### config.mk
export PLATFORM = asap7
export DESIGN_NAME = button_conditioner
export DESIGN_NICKNAME = d
export VERILOG_FILES = /design/src/rtl/button_conditioner_pkg.sv /design/src/rtl/button_conditioner_sync.sv /design/src/rtl/button_conditioner.sv
export SDC_FILE = /design/constraint.sdc
export NUM_CORES = 1
export LEC_CHECK = 0
export ABC_CLOCK_PERIOD_IN_PS = 640
export BUFFER_PORTS_ARGS = -buffer_cell BUFx2_ASAP7_75t_R
export CAP_MARGIN = 20
export CORE_MARGIN = 1
export CORE_UTILIZATION = 49
export CORNER = WC
export CTS_CLUSTER_DIAMETER = 25
export DETAILED_ROUTE_END_ITERATION = 8
export PLACE_DENSITY = 0.67
export SYNTH_ARGS = -nofsm -noshare
export SYNTH_HDL_FRONTEND = slang
export SYNTH_SLANG_ARGS = --single-unit
### constraint.sdc
# times in ps, capacitances in fF
create_clock -name clk -period 640 [get_ports clk]
set_clock_uncertainty 15 [all_clocks]
set_input_delay 64 -clock clk [delete_from_list [all_inputs] [get_ports clk]]
set_output_delay 64 -clock clk [all_outputs]
set_load 2 [all_outputs]
### src/rtl/button_conditioner_pkg.sv
// Shared state encoding and sizing helper for the push-button conditioner.
package button_conditioner_pkg;

  typedef enum logic [1:0] {
    IDLE         = 2'd0,
    PRESS_WAIT   = 2'd1,
    HELD         = 2'd2,
    RELEASE_WAIT = 2'd3
  } btn_state_t;

  // Counter width for a terminal count of n cycles; never narrower than 1 bit.
  function automatic int unsigned cnt_width(input int unsigned n);
    return (n > 1) ? $clog2(n) : 1;
  endfunction

endpackage

### src/rtl/button_conditioner_sync.sv
// Two-flop synchroniser for asynchronous single-bit inputs, reset to 0.
module sync_2ff (
  input  logic clk,
  input  logic rst_n,
  input  logic d,
  output logic q
);

  logic s1;

  always_ff @(posedge clk or negedge rst_n) begin
    if (!rst_n) begin
      s1 <= 1'b0;
      q  <= 1'b0;
    end else begin
      s1 <= d;
      q  <= s1;
    end
  end

endmodule

### src/rtl/button_conditioner.sv
// Debounces one raw push-button and emits a clean level plus one-cycle
// press, release and long-press pulses, all registered.
module button_conditioner
  import button_conditioner_pkg::*;
#(
  parameter int unsigned DB_CYCLES   = 100000,
  parameter int unsigned LONG_CYCLES = 100000000
) (
  input  logic clk,
  input  logic rst_n,
  input  logic btn_in,
  output logic btn_level,
  output logic press_pulse,
  output logic release_pulse,
  output logic long_pulse
);

  localparam int unsigned DB_W   = cnt_width(DB_CYCLES);
  localparam int unsigned LONG_W = cnt_width(LONG_CYCLES);
  localparam logic [DB_W-1:0]   DB_LAST   = DB_W'(DB_CYCLES - 1);
  localparam logic [LONG_W-1:0] LONG_LAST = LONG_W'(LONG_CYCLES - 1);

  logic              btn_sync;
  btn_state_t        state, state_d;
  logic [DB_W-1:0]   db_cnt, db_cnt_d;
  logic [LONG_W-1:0] long_cnt, long_cnt_d;
  logic              long_fired, long_fired_d;
  logic              level_d, press_d, release_d, long_d;

  sync_2ff u_sync (
    .clk   (clk),
    .rst_n (rst_n),
    .d     (btn_in),
    .q     (btn_sync)
  );

  always_ff @(posedge clk or negedge rst_n) begin
    if (!rst_n) begin
      state         <= IDLE;
      db_cnt        <= '0;
      long_cnt      <= '0;
      long_fired    <= 1'b0;
      btn_level     <= 1'b0;
      press_pulse   <= 1'b0;
      release_pulse <= 1'b0;
      long_pulse    <= 1'b0;
    end else begin
      state         <= state_d;
      db_cnt        <= db_cnt_d;
      long_cnt      <= long_cnt_d;
      long_fired    <= long_fired_d;
      btn_level     <= level_d;
      press_pulse   <= press_d;
      release_pulse <= release_d;
      long_pulse    <= long_d;
    end
  end

  always_comb begin
    state_d      = state;
    db_cnt_d     = db_cnt;
    long_cnt_d   = long_cnt;
    long_fired_d = long_fired;
    press_d      = 1'b0;
    release_d    = 1'b0;
    long_d       = 1'b0;

    case (state)
      IDLE: begin
        if (btn_sync) begin
          state_d  = PRESS_WAIT;
          db_cnt_d = '0;
        end
      end
      PRESS_WAIT: begin
        if (!btn_sync) begin
          state_d = IDLE;
        end else if (db_cnt == DB_LAST) begin
          state_d      = HELD;
          press_d      = 1'b1;
          long_cnt_d   = '0;
          long_fired_d = 1'b0;
        end else begin
          db_cnt_d = db_cnt + DB_W'(1);
        end
      end
      HELD: begin
        // A release wins over a long-press terminal on the same edge.
        if (!btn_sync) begin
          state_d  = RELEASE_WAIT;
          db_cnt_d = '0;
        end else if (!long_fired && long_cnt == LONG_LAST) begin
          long_d       = 1'b1;
          long_fired_d = 1'b1;
        end else if (!long_fired) begin
          long_cnt_d = long_cnt + LONG_W'(1);
        end
      end
      RELEASE_WAIT: begin
        // long_cnt is left frozen so a release bounce does not restart long timing.
        if (btn_sync) begin
          state_d  = HELD;
          db_cnt_d = '0;
        end else if (db_cnt == DB_LAST) begin
          state_d   = IDLE;
          release_d = 1'b1;
        end else begin
          db_cnt_d = db_cnt + DB_W'(1);
        end
      end
    endcase

    level_d = (state_d == HELD) || (state_d == RELEASE_WAIT);
  end

endmodule

# Word level (Yosys, flattened, before mapping)
# Index checks and enable logic that the tools add are counted.
# totals
regBits	53
in_bits	3
out_inout_bits	4
elab_cells	67
# classes
add_sub_neg	2
eq_ne	15
muxes	32
reduce_logical	8
# ops
operator	n
$mux 27	5
$mux 17	5
$pmux 17 s4	1
$pmux 27 s2	1
$add 27x1->27 const B	1
$eq 27x27->1 const B	1
$add 17x1->17 const B	1
$eq 17x17->1 const B	1
$mux 1	12
$mux 2	6
$ne 2x2->1 const B	5
$eq 2x2->1 const B	4
$pmux 2 s4	1
$ne 2x1->1 const B	3
$reduce_and 6->1	1
$reduce_and 5->1	1
$reduce_and 3->1	1
$eq 2x1->1 const B	1
$logic_not 2->1	1
$pmux 1 s2	1
$reduce_bool 2->1	1
$logic_and 1x1->1	1
$logic_not 1->1	1
$logic_or 1x1->1	1

# Depth between registers and ports, before layout
# Gate-level depths: netlist (run 1).
# depth
word_depth	6
mapped_depth	9
depth_no_buf	6

# Modules after synthesis
# Synthesis (run 1) repeated with hierarchy kept, for this count alone.
# hier_totals
hier_cells	378
hier_area_um2	50.738
# modules_own_cells
mod	n_inst	cells_per_inst	area_per_inst_um2	seq_area_each_um2
button_conditioner	1	373	49.791	18.954
sync_2ff	1	5	0.948	0.758

# Least setup slack after synthesis (run 1)
# No wires, ideal clock.
# synth_path
path_kind	register to register
start	reg long_cnt[3]
end	reg long_cnt[6]
setup_ps	36.5
arrival_time_ps	544.6
t_required_ps	588.5
slack_ps	44.0
stages_incl_launch_ff	10
n_path_buf	3
period_less_slack_ps	596.0
path_cell_list	DFFASRHQNx1 -> OR5x1 -> BUFx3 -> OR4x1 -> OR5x1 -> OA211x2 -> BUFx12f -> BUFx6f -> AO21x1 -> OAI21x1
# synth_between
elab_chain_len	5
elab_cells_between_ends	9
cone_classes	1 x add/sub; 2 x eq/ne; 4 x mux; 2 x reduce/logical
# synth_rtl
element	line_no	rtl
start, declared	button_conditioner.sv:26	logic [LONG_W-1:0] long_cnt, long_cnt_d;
start signal, assigned	button_conditioner.sv:50	long_cnt <= long_cnt_d;
$add 27x1->27	button_conditioner.sv:96	long_cnt_d = long_cnt + LONG_W'(1);
$mux 27	button_conditioner.sv:95	end else if (!long_fired) begin
$mux 27	button_conditioner.sv:92	end else if (!long_fired && long_cnt == LONG_LAST) begin
$mux 27	button_conditioner.sv:89	if (!btn_sync) begin
$pmux 27 s2	button_conditioner.sv:68	case (state)
# Parallel ways exist; a longest one is shown, timed or not. The select of a mux whose other input is x is not followed.
# A chain may end at the register's enable or synchronous reset.

# Worst setup path in the final report (run 1)
# layout_path
start	reg long_cnt[2]
end	reg long_cnt[15]
# The elaborated chain is that of the path after synthesis.

==> reports/results.ini, run 1 <==
[global_route]
grt_pass1_vias=2966
gr-total-overflow=0
globalRouteTotalUtil_pct=7.659
grt_pass1_wl_um=1397
grt_max_degree=31

[outcome]
status=complete, no violations

[detailed_routing]
viasPerCell=6.901
drc=0
firstDrtPassIters=3
ant_nets=0
drt_iter0_drc=108
wl_per_cell_um=1.751
wirelength_um=835
vias=3292

[setup_path]
crit_path_start_kind=register
crit_type=register to register
cp_data_arrival_time_ps=658
r2r_cells=7
end_kind=register
cp_max_fo=15
worstPathRequired_ps=679
cp-startpoint=long_cnt[2]
r2r-start=long_cnt[2]
reg2reg_slack_ps=21
rr_endpoint=long_cnt[15]
endpoint=long_cnt[15]

[sta]
period_share_pct=96.65
rsz0062_at_grt=false
fmax_mhz=1617
drv_slew=0
tns_ps=0
min_period_ps=618.6
whs_ps=18.78
tightestPinTransition_ps=149.6
max-slew-margin-rel_pct=53.26
hold_viol=0
setup_viol=0

[hold_path]
min_path_type=primary input to asynchronous set/reset pin

[power_and_ir_drop]
p_clk_share_pct=39.8
swShare_pct=33.94
share_comb_of_total_power_pct=9.7
p_seq_share_pct=50.5
p_int_uw=58.95
power_density_nw_per_um2=1747
vdd_drop_max_mv=0.8796
power.switching_uw=30.56
leakage_nw=526.6

[placement]
gp_congestion=0.5588
hpwlAfterDp_um=596.4
io_buffer_count=6

[yosys]
yosys_warnings=1
seq_area_frac_synth_pct=42.20
postSynthAreaPerCell_sq_um=0.1370
synth_cell_types=31
ys.flop_type=DFFASRHQNx1
ys_async_sr_fraction_pct=100.0
synth_cells=341
syn_area_sq_um=46.71
synth_seq_cells=52

[clocking]
clock-sinks=52
htreeDepth=2
cts_tree=built
cts_buffers=5
cts_resized=0
clock_latency_ps=88
ctsRootBufferMaster=BUFx2
cts_max_path_buffers=2
clk_pin_slew_ps=69

[floorplanning]
core_sq_um=91.85
rows=35
die_height_um=11.76
die_x_um=11.76
io_pins=7
start_util_pct=50.86
die-area_sq_um=138.4

[layout]
layout-drive-gt1-share_pct=20.15
syn_to_final_growth_pct=10.30
final_nets=410
antenna-diode-count=0

[run]
max_cap_viol_count=0

worst max-delay path, cell delays in order (launching register included):
cell,delay [ps]
DFFASRHQNx1,123
OR5x1,81
OR4x1,74
OR5x1,79
OA211x2,76
BUFx2,70
OA21x2,47
OAI22x1,19
power by group through the flow:
| stage | registers, mW | clock network, mW | logic (mW) |
|---|---|---|---|
| CTS | 0.0454 | 0.0369 | 0.00871 |
| global placement | 0.0469 | 0 | 0.00828 |
| floorplan | 0.0462 | 0 | 0.00728 |
| global route | 0.0456 | 0.0388 | 0.00931 |
| finish | 0.0455 | 0.0358 | 0.00876 |
| detailed placement | 0.0469 | 0 | 0.00826 |
per-stage QoR:
| step | total power, mW | cell area [sq um] | cells | util, % | setup slack (ps) |
|---|---|---|---|---|---|
| 6_report | 0.09003 | 51.53 | 477 | 56.10 | 21.44 |
| 5_1_grt | 0.09372 | 51.53 | 477 | 56.10 | 6.168 |
| 4_1_cts | 0.09101 | 51.53 | 477 | 56.10 | 24.28 |
| 3_5_place_dp | 0.05520 | 50.51 | 465 | 54.98 | 37.31 |
| 3_3_place_gp | 0.05518 | 50.51 | 465 | 54.98 | 46.27 |
| 2_1_floorplan | 0.05351 | 48.95 | 392 | - | 43.96 |
flip-flops by register name, indices dropped and copies added (netlist names):
name           cells
press_pulse        1
db_cnt            17
long_pulse         1
u_sync.s1          1
long_fired         1
release_pulse      1
u_sync.q           1
long_cnt          27
state              1
btn_level          1
worst min path at each step:
stage / from / endpoint / cells past startpoint
2_1_floorplan: rst_n / btn_level / 0
3_3_place_gp: u_sync.s1 / u_sync.q / 1
3_5_place_dp: u_sync.s1 / u_sync.q / 1
4_1_cts: rst_n / long_cnt[26] / 3
5_1_grt: rst_n / db_cnt[9] / 3
6_report: rst_n / long_cnt[2] / 3
cells in the final DEF (no fill, tap or decap), types with 17 or more instances in the layout:
cell / synthesis / final
OAI21x1: 17 / 17
AND3x1: 20 / 20
BUFx2: 10 / 31
DFFASRHQNx1: 52 / 52
NAND2x1: 24 / 24
NOR2x1: 18 / 18
OR4x1: 18 / 18
TIEHIx1: 1 / 52
OR3x1: 19 / 19
INVx1: 39 / 39
AO21x1: 27 / 27
final cells by class:
class	count	area, sq um
Timing Repair Buffer	27	1.983
Clock buffer	6	0.5686
Tie cell	52	2.274
Tap cell	70	2.041
Sequential cell	52	19.71
Clock inverter	1	0.08748
Inverter	39	1.706
Multi-Input combinational cell	230	23.15
Fill cell	527	40.33
synthesized netlist by cell type (all sizes together) (4+ instances only):
cell type | n | share of area, %
OR3 | 19 | 3.6
INV | 39 | 3.7
OA21 | 10 | 2.2
AND2 | 13 | 2.4
AO21 | 30 | 5.7
OR2 | 11 | 2.1
NAND2 | 25 | 4.8
DFFASRHQN | 52 | 42
OR4 | 18 | 3.9
AOI21 | 12 | 3.0
OAI21 | 17 | 4.2
NOR2 | 18 | 3.4
OR5 | 10 | 2.5
AND3 | 20 | 3.7
BUF | 19 | 4.5
AND4 | 4 | 0.87
OAI22 | 6 | 1.9
cells by family (layout without fill, tap and decap cells):
group                     count (synthesis)  count (layout)  synth area share [%]
and+or+nand+nor                         144             144                 29.06
AOI/OAI and AO/OA                        80              80                 18.45
xor gates and xnor gates                  6               6                 2.060
buffers and inverters                    58              73                 8.146
DFF                                      52              52                 42.20
other                                     1              52               0.09363
layer usage:
metal	GRT usage (%)	up-vias	routed length, um
M3	14.56	155	404
M7	0	-	0
M2	20.25	1867	364
M1	-	1261	-
M5	1.241	0	8
M4	1.432	9	57
M6	0	0	0
repair_timing:
action	CTS	global route
hold endpoints to repair	23	0
hold buffers	5	0
setup buffers	0	0
Power figures use the tool's default switching activity.
==> run 2: changes to the inputs <==
Settings changed: ABC_AREA set to 1, CAP_MARGIN 20 to unset, PLACE_DENSITY 0.67 to 0.65.
==> run 2 against run 1 <==
Combinational power rose by 20%. Final cell count rose by 26%. Register-to-register slack improved by 68 ps. Clock-buffer cell count rose by 2. Setup slack improved by 68 ps. Hold slack got worse by 9.0 ps. Core utilization fell by 2.2 points. Highest routed layer unchanged. Design area rose by 24%. Die area rose by 22%. Synthesized cell count rose by 36%. Global-route usage barely moved. Sequential power fell by 2%.
==> reports/results.ini, run 2 <==
[layout]
antenna-diode-count=0  ; unchanged
nFillCells=650  ; was 527
final_cell_mix=OAI21x1, NAND2x1, INVx1, DFFASRHQNx1, TIEHIx1  ; was DFFASRHQNx1, TIEHIx1, INVx1, BUFx2, AO21x1
stdcell_count=600  ; was 477
final_nets=522  ; was 410
layout-drive-gt1-share_pct=15.58  ; was 20.15%
largest_reg_flops=27  ; unchanged
syn_to_final_growth_pct=7.357  ; was 10.30%
reg_top3=long_cnt: 27 flops, db_cnt: 17 flops  ; unchanged
final_common_cell=OAI21x1
largest-register=long_cnt  ; unchanged

[sta]
period_share_pct=86.07  ; was 96.65%
fin_ws_ps=89.14  ; was 21.44 ps
setup_viol=0  ; unchanged
rsz0062_at_grt=false  ; unchanged
whs_ps=9.735  ; was 18.78 ps
tightestPinTransition_ps=261.6  ; was 149.6 ps
min_period_ps=550.9  ; was 618.6 ps
drv_slew=0  ; unchanged
hold_viol=0  ; unchanged
fmax_mhz=1815  ; was 1617 MHz
max-slew-margin-rel_pct=18.24  ; was 53.26%
tns_ps=0  ; unchanged

[detailed_routing]
ant_nets=0  ; unchanged
wirelength_um=998  ; was 835 um
drt_iter0_drc=47  ; was 108
m3_length_um=498  ; was 404 um
dr_wl_m4_um=50  ; was 57 um
drc=0  ; unchanged
vias=3931  ; was 3292
viasPerCell=6.552  ; was 6.901
firstDrtPassIters=3  ; unchanged
drt-m2-wl_um=437  ; was 364 um
wl_per_cell_um=1.663  ; was 1.751 um

[clocking]
cts_resized=0  ; unchanged
clk_pin_slew_ps=41  ; was 69 ps
cts_tree=built  ; unchanged
cts_max_path_buffers=2  ; unchanged
clock-sinks=52  ; unchanged
ctsRootBufferMaster=BUFx4  ; was BUFx2
cts_buffers=5  ; unchanged
clock_latency_ps=86  ; was 88 ps
htreeDepth=2  ; unchanged

[yosys]
synth_most_common_cell=OAI21x1  ; was DFFASRHQNx1
seq_area_frac_synth_pct=33.15  ; was 42.20%
synth_area_leader_cell=DFFASRHQNx1  ; unchanged
yosys_warnings=1  ; unchanged
synth_cells=464  ; was 341
yosys-top-cells-count=OAI21x1, NAND2x1, INVx1  ; was DFFASRHQNx1, INVx1, AO21x1
synth_cell_types=30  ; was 31
syn_area_sq_um=59.46  ; was 46.71 sq um
ys_async_sr_fraction_pct=100.0  ; unchanged
postSynthAreaPerCell_sq_um=0.1281  ; was 0.1370 sq um
ys.flop_type=DFFASRHQNx1  ; unchanged
synth_seq_cells=52  ; unchanged
yosysTopAreaCellShare_pct=33.15  ; was 42.20%
synthTopCellsByArea=DFFASRHQNx1, OAI21x1, NAND2x1  ; was DFFASRHQNx1, AO21x1, NAND2x1

[setup_path]
worstPathRequired_ps=677  ; was 679 ps
cpPeakStageDelay_ps=136  ; was 123 ps
crit_chain=INVx3 -> NOR2x2 -> BUFx2 -> AND3x1 -> AOI21x1 -> BUFx3 -> OAI21x1 -> OAI21x1  ; was OR5x1 -> OR4x1 -> OR5x1 -> OA211x2 -> BUFx2 -> OA21x2 -> OAI22x1
cp_data_arrival_time_ps=588  ; was 658 ps
critPathBufInv=3  ; was 1
cp_num_cells=8  ; was 7
cp_max_fo=27  ; was 15
end_kind=register  ; unchanged
crit_type=register to register  ; unchanged
crit_slowest_cell=DFFASRHQNx1  ; unchanged
r2r_cells=8  ; was 7
critical_path.top_delay_family=buffers and inverters  ; was simple AND/OR/NAND/NOR gates
path_common_cell=OAI21x1  ; was OR5x1
crit_path_start_kind=register  ; unchanged

[global_route]
grt_pass1_wl_um=1687  ; was 1397 um
grt_pass1_vias=3606  ; was 2966
grt_max_degree=39  ; was 31
globalRouteTotalUtil_pct=7.663  ; was 7.659%
gr-total-overflow=0  ; unchanged

[floorplanning]
io_pins=7  ; unchanged
die_height_um=13.02  ; was 11.76 um
core_sq_um=118.4  ; was 91.85 sq um
die_x_um=13.02  ; was 11.76 um
die-area_sq_um=169.4  ; was 138.4 sq um
start_util_pct=50.22  ; was 50.86%
rows=40  ; was 35

[hold_path]
min_path_type=primary input to asynchronous set/reset pin  ; unchanged

[placement]
hpwlAfterDp_um=733.8  ; was 596.4 um
post-place-ws_ps=97.24  ; was 37.31 ps
dp_cells=590  ; was 465
io_buffer_count=6  ; unchanged
gp_congestion=0.5354  ; was 0.5588

[power_and_ir_drop]
leakage_nw=637.1  ; was 526.6 nW
vdd_drop_max_mv=1.510  ; was 0.8796 mV
power_density_nw_per_um2=1496  ; was 1747 nW/um^2

[outcome]
status=complete, no violations  ; unchanged

[run]
max_cap_viol_count=0  ; unchanged

[run 2: cell families (layout without fill, tap and decap cells)]
family                 after synthesis  count (layout)  share of synthesized area [%]
flip-flops                          52              52                          33.15
other                                1              52                        0.07357
AO/OA/AOI/OAI                      127             127                          23.66
XOR/XNOR                             4               4                          1.079
AND/OR/NAND/NOR                    199             199                          33.55
buffers and inverters               81              86                          8.485
[run 2: worst paths after layout]
kind	start	end	slack (ps)
max	state[0]	long_cnt[1]	89
min	rst_n	long_cnt[25]	10
max reg2reg	state[0]	long_cnt[1]	89
min reg2reg	u_sync.s1	u_sync.q	55
max in group asynchronous	rst_n	long_cnt[2]	435
min in group clk	btn_in	u_sync.s1	11
[run 2: stage by stage]
step                power [mW]  util, %  instance area, sq um
floorplan              0.05432        -                 61.69
global placement       0.05614    53.09                 62.85
detailed placement     0.05623    53.09                 62.85
CTS                    0.09682    53.92                 63.83
global route           0.09962    53.92                 63.83
finish                 0.09551    53.92                 63.83
[run 2: routing by layer]
layer	track usage, %	vias to the layer above	part of all wire, %
M7	0	-	0
M6	0	0	0
M5	1.557	0	1.1
M4	1.484	10	5.0
M3	15.25	114	50
M2	19.12	2263	44
M1	-	1544	-
[run 2: worst register-to-register path: cells and delay by family, from the launching register on]
kind | cells | stage delay [ps]
AND/OR/NAND/NOR | 2 | 77
AO/OA/AOI/OAI | 3 | 85
buffers and inverters | 3 | 206
flip-flops | 1 | 136
[run 2: layout make-up]
type	instances	area [sq um]	area share, %
multi-input combinational	330	34.66	54.29
timing repair buffer	15	1.108	1.736
sequential	52	19.71	30.88
tie	52	2.274	3.563
inverter	63	2.916	4.568
clock buffer	8	0.8311	1.302
tap	80	2.333	3.655
[run 2: repair_timing]
| item | CTS | global route |
|---|---|---|
| hold endpoints to repair | 1 | 0 |
| setup buffers | 0 | 0 |
| hold buffers | 2 | 0 |
[run 2: power breakdown]
| group | switching (mW) | internal (mW) |
|---|---|---|
| sequential | 0.00108 | 0.0433 |
| clock | 0.0230 | 0.0176 |
| combinational | 0.00751 | 0.00246 |
==> run 3: changes to the inputs <==
Settings changed: BUFFER_PORTS_ARGS -buffer_cell BUFx2_ASAP7_75t_R to unset, DONT_BUFFER_PORTS set to 1, PLACE_DENSITY 0.65 to 0.64.
==> run 3 against run 2 <==
Hold slack lost 0.55 ps. Clock-buffer cell count shrank 2. Total power grew 3.4%. Non-clock buffer count shrank 3. Die area is the same. Via count shrank 2.3%. Clock power grew 6.9%. Combinational power grew 4%. Maximum frequency grew 1.8%. Largest power group unchanged. Highest routed layer unchanged.
==> reports/results.ini, run 3 (synthesis results as in run 2) <==
[placement]
io_buffer_count=0  ; was 6
dpl_cell_area_sq_um=62.42  ; was 62.85 sq um
gp_congestion=0.5257  ; was 0.5354
dp_cells=583  ; was 590
post-place-ws_ps=108.3  ; was 97.24 ps
hpwlAfterDp_um=728.2  ; was 733.8 um

[global_route]
gr-total-overflow=0  ; unchanged
m4_usage_pct=1.843  ; was 1.484%
grt_pass1_vias=3671  ; was 3606
globalRouteTotalUtil_pct=7.752  ; was 7.663%
grt.busiest_layer=M3  ; was M2
m2_usage_pct=17.00  ; was 19.12%
grtUsagem3_pct=17.03  ; was 15.25%
grt_pass1_wl_um=1686  ; was 1687 um
grt_max_degree=53  ; was 39

[floorplanning]
start_util_pct=50.22  ; unchanged
core_sq_um=118.4  ; unchanged
die_height_um=13.02  ; unchanged
io_pins=7  ; unchanged
rows=40  ; unchanged
die-area_sq_um=169.4  ; unchanged
die_x_um=13.02  ; unchanged

[sta]
fin_ws_ps=98.85  ; was 89.14 ps
period_share_pct=84.56  ; was 86.07%
max-slew-margin-rel_pct=44.94  ; was 18.24%
hold_viol=0  ; unchanged
tightestPinTransition_ps=176.2  ; was 261.6 ps
setup_viol=0  ; unchanged
drv_slew=0  ; unchanged
fmax_mhz=1848  ; was 1815 MHz
rsz0062_at_grt=false  ; unchanged
min_period_ps=541.2  ; was 550.9 ps
whs_ps=9.184  ; was 9.735 ps
tns_ps=0  ; unchanged

[clocking]
cts_tree=built  ; unchanged
cts_max_path_buffers=2  ; unchanged
ctsRootBufferMaster=BUFx4  ; unchanged
clock_latency_ps=90  ; was 86 ps
cts_buffers=5  ; unchanged
htreeDepth=2  ; unchanged
clock-sinks=52  ; unchanged
ctsHoldBuffers=6  ; was 2
clk_pin_slew_ps=45  ; was 41 ps
cts_setup_buffers=0  ; unchanged

[layout]
syn_to_final_growth_pct=7.529  ; was 7.357%
multi_input_area_sq_um=34.66  ; unchanged
fin_util_pct=54.00  ; was 53.92%
final_cell_mix=OAI21x1, NAND2x1, INVx1, DFFASRHQNx1, TIEHIx1  ; unchanged
reg_top3=long_cnt: 27 flops, db_cnt: 17 flops  ; unchanged
largest-register=long_cnt  ; unchanged
layout-drive-gt1-share_pct=15.09  ; was 15.58%
finalInstanceArea_sq_um=63.93  ; was 63.83 sq um
nFillCells=664  ; was 650
stdcell_count=597  ; was 600
final_common_cell=OAI21x1  ; unchanged
antenna-diode-count=0  ; unchanged
largest_reg_flops=27  ; unchanged
final_nets=519  ; was 522
seq_area_sq_um=19.71  ; unchanged

[setup_path]
crit_path_start_kind=register  ; unchanged
worstPathRequired_ps=681  ; was 677 ps
reg2reg_slack_ps=99  ; was 89 ps
cp_max_fo=27  ; unchanged
crit_chain=INVx3 -> NOR2x2 -> AND3x1 -> NAND2x1 -> NOR2x1 -> AOI21x1 -> INVx3 -> OAI21x1 -> OAI21x1  ; was INVx3 -> NOR2x2 -> BUFx2 -> AND3x1 -> AOI21x1 -> BUFx3 -> OAI21x1 -> OAI21x1
cp_data_arrival_time_ps=582  ; was 588 ps
crit_slowest_cell=DFFASRHQNx1  ; unchanged
crit_type=register to register  ; unchanged
cpPeakStageDelay_ps=133  ; was 136 ps
end_kind=register  ; unchanged

[detailed_routing]
viasPerCell=6.430  ; was 6.552
wirelength_um=994  ; was 998 um
vias=3839  ; was 3931
drt_iter0_drc=61  ; was 47
firstDrtPassIters=3  ; unchanged
ant_nets=0  ; unchanged
drc=0  ; unchanged
wl_per_cell_um=1.665  ; was 1.663 um

[power_and_ir_drop]
power_density_nw_per_um2=1545  ; was 1496 nW/um^2
vdd_drop_max_mv=1.344  ; was 1.510 mV
leakage_nw=638.5  ; was 637.1 nW
p_total_uw=98.75  ; was 95.51 uW

[outcome]
status=complete, no violations  ; unchanged

[hold_path]
min_path_type=primary input to register  ; was primary input to asynchronous set/reset pin

[run]
max_cap_viol_count=0  ; unchanged

run 3: cell count changes in the layout (fill, tap and decap cells not counted), sizes merged:
cell	change
BUF	-5
INV	+2
run 3: layout make-up:
type                       instances  share of cell area (%)
clock inverter                     2                  0.2509
clock buffer                       6                   1.117
multi-input combinational        330                   54.21
tie                               52                   3.558
tap                               80                   3.649
timing repair buffer              12                   1.824
sequential                        52                   30.83
inverter                          63                   4.561
run 3: worst paths after layout:
check,cells past startpoint,startpoint,to
min reg2reg,1,u_sync.s1,u_sync.q
min,3,btn_in,u_sync.s1
min in group asynchronous,3,rst_n,long_cnt[8]
max reg2reg,9,state[0],long_cnt[14]
max,9,state[0],long_cnt[14]
max in group asynchronous,3,rst_n,long_cnt[15]
run 3: power by group:
group / switching [mW] / total (mW) / internal (mW)
clock network: 0.0260 / 0.0434 / 0.0174
registers: 0.00107 / 0.0444 / 0.0432
logic: 0.00758 / 0.0109 / 0.00282
total: 0.0346 / 0.0988 / 0.0635
run 3: worst max-delay path, delay by kind of cell, from the launching register on:
family | cells | cell delay, ps
simple gates | 4 | 146
buf+inv | 2 | 122
flops | 1 | 133
compound gates | 3 | 84
run 3: per-layer routing:
layer	up-vias	wire [um]
M3	94	540
M5	0	14
M2	2196	394
M6	0	0
M7	-	0
M1	1538	-
M4	11	44
